### config.mk
export PLATFORM = ihp-sg13g2
export DESIGN_NAME = uart_cmd_decoder_flat
export DESIGN_NICKNAME = d
export VERILOG_FILES = /design/src/rtl/uart_cmd_decoder_if.sv /design/src/rtl/uart_cmd_decoder.sv /design/src/flat_wrapper.sv
export SDC_FILE = /design/constraint.sdc
export NUM_CORES = 1
export LEC_CHECK = 0
export ABC_CLOCK_PERIOD_IN_PS = 1850
export BUFFER_PORTS_ARGS = -buffer_cell sg13g2_buf_2
export CAP_MARGIN = 20
export CELL_PAD_IN_SITES_DETAIL_PLACEMENT = 1
export CELL_PAD_IN_SITES_GLOBAL_PLACEMENT = 2
export CORE_MARGIN = 20
export CORE_UTILIZATION = 40
export CTS_BUF_LIST = sg13g2_buf_4
export CTS_CLUSTER_SIZE = 8
export DETAILED_ROUTE_END_ITERATION = 8
export PLACE_DENSITY = 0.82
export SKIP_CTS_REPAIR_TIMING = 1
export SKIP_LAST_GASP = 1
export SLEW_MARGIN = 20
export SYNTH_ARGS = -nofsm -noshare
export SYNTH_HDL_FRONTEND = slang
export SYNTH_SLANG_ARGS = --single-unit
### constraint.sdc
create_clock -name i_clk -period 1.85 [get_ports i_clk]
set_clock_uncertainty 0.15 [all_clocks]
set_input_delay 0.185 -clock i_clk [delete_from_list [all_inputs] [get_ports i_clk]]
set_output_delay 0.185 -clock i_clk [all_outputs]
set_load 0.005 [all_outputs]
### src/rtl/uart_cmd_decoder_if.sv
// Byte-stream input from the UART receiver and command-word handshake toward the bus master.
// The master modport is the decoder's view; slave is the surrounding environment.
interface uart_cmd_decoder_if;
    logic        rx_stb;
    logic [7:0]  rx_data;
    logic        cmd_stb;
    logic [33:0] cmd_word;
    logic        cmd_busy;

    modport master (
        input  rx_stb,
        input  rx_data,
        input  cmd_busy,
        output cmd_stb,
        output cmd_word
    );

    modport slave (
        output rx_stb,
        output rx_data,
        output cmd_busy,
        input  cmd_stb,
        input  cmd_word
    );
endinterface

### src/rtl/uart_cmd_decoder.sv
// ASCII command decoder: hex digits accumulate into a 32-bit value, command letters emit
// 34-bit words into a first-word-fall-through FIFO that feeds the bus master.
module uart_cmd_decoder #(
    parameter int LGFIFO = 2
) (
    input  logic                i_clk,
    input  logic                i_reset,
    uart_cmd_decoder_if.master  bus,
    output logic                o_err,
    output logic                o_overflow,
    output logic [LGFIFO:0]     o_fifo_fill
);

    localparam int DEPTH = 1 << LGFIFO;
    localparam logic [LGFIFO:0] FULL_FILL = (LGFIFO + 1)'(DEPTH);

    logic [31:0]       acc;
    logic              is_hex;
    logic              is_space;
    logic              is_cmd;
    logic [3:0]        nibble;
    logic [33:0]       new_word;

    logic [33:0]       mem [DEPTH];
    logic [LGFIFO-1:0] wr_ptr;
    logic [LGFIFO-1:0] rd_ptr;
    logic [LGFIFO:0]   fill;
    logic              push_req;
    logic              push;
    logic              pop;
    logic              full;

    always_comb begin
        is_hex   = 1'b0;
        is_space = 1'b0;
        is_cmd   = 1'b0;
        nibble   = 4'h0;
        new_word = 34'h0;
        if (bus.rx_data inside {[8'h30:8'h39]}) begin
            is_hex = 1'b1;
            nibble = bus.rx_data[3:0];
        end else if (bus.rx_data inside {[8'h41:8'h46]}) begin
            is_hex = 1'b1;
            nibble = 4'(bus.rx_data - 8'h37);
        end else if (bus.rx_data inside {[8'h61:8'h66]}) begin
            is_hex = 1'b1;
            nibble = 4'(bus.rx_data - 8'h57);
        end else begin
            case (bus.rx_data)
                8'h20, 8'h0D, 8'h0A: is_space = 1'b1;
                8'h52: begin is_cmd = 1'b1; new_word = 34'h0; end
                8'h57: begin is_cmd = 1'b1; new_word = {2'b01, acc}; end
                8'h53: begin is_cmd = 1'b1; new_word = {2'b10, 2'b00, acc[29:2], 2'b00}; end
                8'h4E: begin is_cmd = 1'b1; new_word = {2'b10, 2'b00, acc[29:2], 2'b01}; end
                8'h50: begin is_cmd = 1'b1; new_word = {2'b10, 2'b00, acc[29:2], 2'b10}; end
                8'h5A: begin is_cmd = 1'b1; new_word = {2'b11, 32'h0}; end
                default: ;
            endcase
        end
    end

    // Commands and illegal characters both leave the accumulator cleared for the next command.
    always_ff @(posedge i_clk) begin
        if (i_reset) begin
            acc   <= 32'h0;
            o_err <= 1'b0;
        end else begin
            o_err <= bus.rx_stb && !is_hex && !is_space && !is_cmd;
            if (bus.rx_stb) begin
                if (is_hex)
                    acc <= {acc[27:0], nibble};
                else if (!is_space)
                    acc <= 32'h0;
            end
        end
    end

    // A pop in the same cycle frees a slot, so a push into a full FIFO is still accepted.
    always_comb begin
        full     = (fill == FULL_FILL);
        pop      = (fill != '0) && !bus.cmd_busy;
        push_req = bus.rx_stb && is_cmd;
        push     = push_req && (!full || pop);
    end

    always_ff @(posedge i_clk) begin
        if (i_reset) begin
            wr_ptr     <= '0;
            rd_ptr     <= '0;
            fill       <= '0;
            o_overflow <= 1'b0;
        end else begin
            o_overflow <= push_req && !push;
            if (push)
                wr_ptr <= wr_ptr + LGFIFO'(1);
            if (pop)
                rd_ptr <= rd_ptr + LGFIFO'(1);
            case ({push, pop})
                2'b10:   fill <= fill + (LGFIFO + 1)'(1);
                2'b01:   fill <= fill - (LGFIFO + 1)'(1);
                default: fill <= fill;
            endcase
        end
    end

    always_ff @(posedge i_clk) begin
        if (push)
            mem[wr_ptr] <= new_word;
    end

    assign bus.cmd_stb  = (fill != '0);
    assign bus.cmd_word = mem[rd_ptr];
    assign o_fifo_fill  = fill;

endmodule

### src/flat_wrapper.sv
// flat-port wrapper written by rule: the top's interface ports become plain ports
module uart_cmd_decoder_flat 
#(
    parameter int LGFIFO = 2
)
  (i_clk, i_reset, o_err, o_overflow, o_fifo_fill, bus_rx_stb, bus_rx_data, bus_cmd_busy, bus_cmd_stb, bus_cmd_word);
  uart_cmd_decoder_if bus_i ();
  input  logic i_clk;
  input  logic i_reset;
  output logic o_err;
  output logic o_overflow;
  output logic [LGFIFO:0] o_fifo_fill;
  input wire logic [$bits(bus_i.rx_stb)-1:0] bus_rx_stb;
  input wire logic [$bits(bus_i.rx_data)-1:0] bus_rx_data;
  input wire logic [$bits(bus_i.cmd_busy)-1:0] bus_cmd_busy;
  output wire logic [$bits(bus_i.cmd_stb)-1:0] bus_cmd_stb;
  output wire logic [$bits(bus_i.cmd_word)-1:0] bus_cmd_word;
  assign bus_i.rx_stb = bus_rx_stb;
  assign bus_i.rx_data = bus_rx_data;
  assign bus_i.cmd_busy = bus_cmd_busy;
  assign bus_cmd_stb = bus_i.cmd_stb;
  assign bus_cmd_word = bus_i.cmd_word;
  uart_cmd_decoder #(.LGFIFO(LGFIFO)) u_core (.i_clk(i_clk), .i_reset(i_reset), .bus(bus_i), .o_err(o_err), .o_overflow(o_overflow), .o_fifo_fill(o_fifo_fill));
endmodule
==> summary.txt, run 1 <==
Detailed routing
  • Vias: 6,066
  • Drc violations: 0
  • Number of vias per cell: 5.44
  • DR pass1 iterations: 4
  • First DRT Iteration DRCs: 160
  • Metal4 WL: 70 um
  • Antenna-violating nets left: 0
  • Metal2 Wirelength: 14,900 um
  • DR WL/cell: 24.1 um
  • Metal3 routed WL: 11,900 um
  • Routed WL: 26,900 um

Floorplanning
  • # Taps: 0
  • Die area: 0.0556 mm2
  • Core Area: 0.0377 mm2
  • Die Y: 236 um
  • Row count: 51
  • Die X-Extent: 236 um
  • Initial Util: 40.7%
  • I/O pins: 52

Pwr
  • Worst vdd ir: 3.98 mV
  • Leakage power: 1220 nW
  • PwrDens: 410 mW/mm2

Run status
  • Violated checks: fanout limit
  • Outcome: complete, but fails checks

Timing
  • Final Max Slew Viols: 0
  • RSZ-0062 raised after global routing: false
  • Final setup fails: 0
  • Least-Margin Pin Slew: 0.317 ns
  • Max Fclk: 584 MHz
  • Count of final hold-check violations: 0
  • Final period util: 92.6%
  • Max-fanout violation count: 1
  • Final min period: 1.71 ns
  • Relative slew slack: 87.4%
  • Setup TNS: 0 ns

Global route
  • Largest net degree at the start of global routing: 17
  • Global-route wire length before repair: 43,000 um
  • Vias in the first global route: 6,765
  • Total gr overflow: 0
  • Initial antenna violation count: 0
  • Gr usage total: 6.60%

Critical path
  • Critical path type: in -> reg
  • Flop-to-flop setup slack: 0.17 ns
  • Worst EP required: 1.98 ns
  • Crit path max-delay family: buffers and inverters
  • Worst-path cell chain: buf_2, nand2b_2, nor3_1, a22oi_1, buf_1, buf_1, nand3b_1, a21o_1, a21oi_1, dlygate4sd3_1
  • Worst Setup End Kind: register
  • Setup crit start kind: input pin
  • WP data arrival: 1.85 ns
  • Most frequent CP cell: buf_1
  • Worst path max stage delay: 0.39 ns
  • Crit-path max FO: 8
  • Crit-path slowest cell: dlygate4sd3_1
  • WP buf/inv: 4

Layout
  • P&R area growth vs syn: 16.3%
  • Footprint of the multi-input gates: 0.00546 mm2
  • Register area: 0.00877 mm2
  • # fillers: 2,524
  • Fraction of layout cells with a size suffix above 1: 13.4%
  • Final instance count without filler cells: 1,116
  • # nets final: 1,117
  • ANT cells: 0

Logic synthesis
  • Synth warnings: 1
  • Yosys top cell area share: 57.2%
  • Post-synthesis cell count: 796
  • Netlist cell types: 39
  • Top FF cell, synth: dfrbpq_1
  • Post-Syn Area per Cell: 19.3 um2
  • Top post-synthesis cells by count: 196 x nand2_1, 179 x dfrbpq_1, 176 x o21ai_1
  • Post-Syn Area: 0.0153 mm2
  • Leading area contributor after synthesis: dfrbpq_1
  • Most numerous cell in the Yosys netlist: nand2_1
  • #FFs+latches synth: 179
  • Seq/Total Area, Yosys: 57.2%
  • Main area contributors after synthesis: dfrbpq_1 57%, o21ai_1 10%, nand2_1 9.3%, mux4_1 8.4%, buf_8 2.5%

Placement
  • HPWL after DPL: 20,500 um
  • IO buf count: 51
  • DP Cell Count: 1,049
  • GPL Wtd Cong: 0.493

Clock tree
  • CTS root buf: buf_4
  • CTS tree: done
  • Worst-path clk slew: 0.05 ns
  • Clk buf depth: 3
  • Skew-Pair Late Insertion Delay: 0.40 ns
  • H-tree level count: 5
  • Num CTS Buffers: 49
  • Clk sinks: 179

Worst hold path
  • Hold Path Class: in -> reg

Flow run
  • Max-cap violations: 0
state kept, by name, summed over array words and instances (netlist names), named ones only:
register            cells
u_core.acc             32
u_core.mem            136
u_core.rd_ptr           2
u_core.o_fifo_fill      3
u_core.o_err            1
u_core.wr_ptr           2
u_core.o_overflow       1
worst reg2reg max path: cells and delay by family, from the launching register on:
family | cells | stage delay [ns]
buffers and inverters | 3 | 0.53
AO/OA/AOI/OAI | 1 | 0.04
AND/OR/NAND/NOR | 3 | 0.59
flip-flops | 1 | 0.24
worst paths after layout:
path	depth (start not counted)	from	endpoint
max reg2reg	7	u_core.o_fifo_fill[2]	u_core.mem[1][4]
max	10	bus_rx_data[7]	u_core.o_fifo_fill[1]
min reg2reg	2	u_core.mem[3][17]	u_core.mem[3][17]
min	4	bus_rx_data[5]	u_core.mem[2][0]
layout make-up:
type,count,area share (%)
repair buffers,145,7.42
clock inverters,13,0.396
inverters,38,1.19
clock buffers,49,3.98
flip-flops and latches,179,49.1
multi-input cells,513,30.6
tie cells,179,7.28
logic make-up after synthesis:
logic type,synth area share [%]
buffers and inverters,7.20
flip-flops,57.2
XOR/XNOR,0.473
multiplexers,8.56
AND/OR/NAND/NOR,15.0
other,0.0473
AO/OA/AOI/OAI,11.5
per-layer routing:
| layer | part of all wire [%] | up-vias | track usage [%] |
|---|---|---|---|
| Metal5 | 0 | - | 0 |
| Metal2 | 56 | 2717 | 16.5 |
| Metal1 | - | 3328 | - |
| Metal3 | 44 | 21 | 10.6 |
| Metal4 | 0.26 | 0 | 0 |
cells in the final DEF, fill, tap and decap left out, drive strengths merged:
master       instances
nand3b               6
tiehi              179
nand3                8
nand4                2
a221oi               2
and4                 1
nor3                12
mux4                34
inv                 51
dfrbpq             179
and2                 4
mux2                 1
a21oi               10
nand2              206
o21ai              176
xor2                 1
or3                  2
nand2b               7
a22oi                2
nor2b                6
or2                  5
buf                189
or4                  6
nor4                 3
a21o                 2
nor2                13
xnor2                4
dlygate4sd3          5
where the power goes:
group          internal, W  total [W]  switching [W]
combinational    0.0000428   0.000145       0.000102
sequential         0.00522    0.00523     0.00000174
clock             0.000990    0.00195       0.000956
total              0.00626    0.00732        0.00106
per-stage QoR:
step	worst slack, ns	util, %	power, W	hold WS [ns]	area [um2]
2_1_floorplan	0.444	-	0.00540	0.112	16600
3_3_place_gp	0.127	45.1	0.00543	0.120	17000
3_5_place_dp	0.113	45.1	0.00543	0.127	17000
4_1_cts	0.0254	47.2	0.00735	-0.207	17800
5_1_grt	0.00300	47.4	0.00755	0.00135	17900
6_report	0.137	47.4	0.00732	0.0214	17900
No activity file was read; power rests on OpenSTA's default activity.
==> inputs of run 2 (changes only) <==
Settings changed: ABC_CLOCK_PERIOD_IN_PS 1850 to 1380, CAP_MARGIN 20 to 5, CORE_UTILIZATION 40 to 39, PLACE_DENSITY 0.82 to 0.84.
Clock period 1.85 ns to 1.38 ns, I/O delays scaled along.
==> run 2 against run 1 <==
Net effect: the run ends with fanout limit, setup timing unresolved; power grew 35%; global-route usage shrank 0.11 points; worst hold slack gained 0.0016 ns; flip-flop and latch count is the same; cell count grew 4.2%; non-clock buffer count grew 47; sequential share of layout area shrank 2.8 points; highest routed layer unchanged.
==> summary.txt, run 2 (synthesized netlist as in run 1, its figures left out) <==
Critical path
  • RR Startpoint: u_core.o_fifo_fill[0]
  • Reg2reg path depth: 6
  • Setup crit start kind: register
  • RR Endpoint: u_core.mem[3][15]
  • Critical path type: reg -> out
  • Flop-to-flop setup slack: 0.06 ns
  • Worst Setup End Kind: output port
  • WP data arrival: 1.14 ns
  • Crit-path max FO: 8
  • Worst EP required: 1.09 ns

Placement
  • HPWL after DPL: 21,200 um
  • GPL Wtd Cong: 0.494
  • DP Cell Count: 1,089
  • Cell Area, Placed: 0.0177 mm2
  • IO buf count: 51

Clock tree
  • Skew-Pair Late Insertion Delay: 0.40 ns
  • Num CTS Buffers: 49
  • Worst-path clk slew: 0.05 ns
  • Clk sinks: 179
  • CTS tree: done
  • CTS root buf: buf_4
  • Clk buf depth: 3
  • H-tree level count: 5

Timing
  • RSZ-0062 raised after global routing: true
  • Max-fanout violation count: 1
  • Final worst slack: -0.0519 ns
  • Final setup fails: 24
  • Final min period: 1.43 ns
  • Count of final hold-check violations: 0
  • Least-Margin Pin Slew: 0.227 ns
  • Final period util: 104%
  • Max Fclk: 698 MHz
  • Relative slew slack: 91.0%
  • Hold WS: 0.0230 ns
  • Final Max Slew Viols: 0

Layout
  • Commonest non-fill, non-tap cell in the layout: nand2_1
  • Commonest cells after routing, fill and taps aside: 196 x nand2_1, 179 x tiehi, 178 x dfrbpq_1
  • Largest register FFs: 136
  • Largest reg by FF count: u_core.mem
  • ANT cells: 0
  • Final instance count without filler cells: 1,163
  • Fraction of layout cells with a size suffix above 1: 17.0%
  • Final instance area: 0.0189 mm2
  • P&R area growth vs syn: 23.4%
  • Final Util: 49.7%
  • # nets final: 1,164

Floorplanning
  • Initial Util: 40.2%
  • Die X-Extent: 238 um
  • Die Y: 238 um
  • I/O pins: 52
  • Core Area: 0.0381 mm2
  • Die area: 0.0568 mm2
  • # Taps: 0
  • Row count: 51

Worst hold path
  • Hold Path Origin: bus_rx_data[2]
  • Hold depth: 6
  • Hold Path Class: in -> reg
  • Endpoint, Worst Hold: u_core.mem[3][32]

Detailed routing
  • Antenna-violating nets left: 0
  • Number of vias per cell: 5.39
  • DR pass1 iterations: 6
  • First DRT Iteration DRCs: 215
  • Vias: 6,265
  • Drc violations: 0
  • Routed WL: 28,100 um
  • DR WL/cell: 24.2 um

Global route
  • Largest net degree at the start of global routing: 17
  • Global routing usage on Metal3: 10.5%
  • Gr usage total: 6.49%
  • Global-route wire length before repair: 44,300 um
  • Initial antenna violation count: 0
  • Total gr overflow: 0
  • Vias in the first global route: 6,879
  • Metal2 usage: 16.0%
  • Metal4 Use GR: 0%
  • GRT busiest layer: Metal2

Run status
  • Violated checks: fanout limit, setup timing
  • Outcome: complete, but fails checks

Pwr
  • Worst vdd ir: 8.05 mV
  • Internal power: 0.00841 W
  • Total net switching power: 0.00144 W
  • PwrDens: 520 mW/mm2
  • Switching Share: 14.6%
  • Clk pwr share: 26.6%
  • Share of power burned in registers: 71.1%
  • Comb power frac: 2.3%
  • Leakage power: 1190 nW

Flow run
  • Max-cap violations: 0
[run 2: cell count changes in the layout (fill, tap and decap cells not counted), sizes merged]
cell / delta
buf: +47
[run 2: per-layer routing]
metal,wire length [um],vias to the layer above
Metal5,0,-
Metal4,187,0
Metal3,12200,36
Metal2,15700,2800
Metal1,-,3429
[run 2: cell type report]
type,count,area (um2)
inverters,38,212
clock inverters,13,70.8
multi-input cells,513,5460
repair buffers,192,2410
tie cells,179,1300
flip-flops and latches,179,8770
fillers,2529,19200
clock buffers,49,711
[run 2: worst max path at each step]
| stage | slack (ns) | end | startpoint | cells after the start |
|---|---|---|---|---|
| 2_1_floorplan | 0.02 | u_core.acc[2] | bus_rx_data[2] | 10 |
| 3_3_place_gp | -0.14 | u_core.o_err | bus_rx_data[2] | 10 |
| 3_5_place_dp | -0.16 | u_core.mem[0][12] | bus_rx_data[7] | 8 |
| 4_1_cts | -0.22 | bus_cmd_word[7] | register | 4 |
| 5_1_grt | -0.15 | bus_cmd_word[7] | register | 4 |
| 6_report | -0.05 | bus_cmd_word[7] | register | 4 |
[run 2: critical path, stage by stage (launching register included)]
cell and delay [ns]:
dfrbpq_2 0.21, buf_8 0.12, buf_16 0.11, mux4_1 0.23
buf_2 0.08
[run 2: stage by stage]
step | setup TNS [ns] | worst slack (ns) | power [W]
after floorplan | 0 | 0.0214 | 0.00725
final | -0.720 | -0.0519 | 0.00985
after global routing | -3.79 | -0.149 | 0.0102
after global placement | -11.52 | -0.137 | 0.00730
after CTS | -5.00 | -0.223 | 0.00989
after detailed placement | -18.05 | -0.160 | 0.00731
[run 2: power groups by stage]
stage	clock, W	combinational (W)	sequential, W
3_3_place_gp	0	0.000205	0.00710
6_report	0.00262	0.000228	0.00701
3_5_place_dp	0	0.000208	0.00710
2_1_floorplan	0	0.000148	0.00710
5_1_grt	0.00292	0.000257	0.00699
4_1_cts	0.00267	0.000209	0.00700
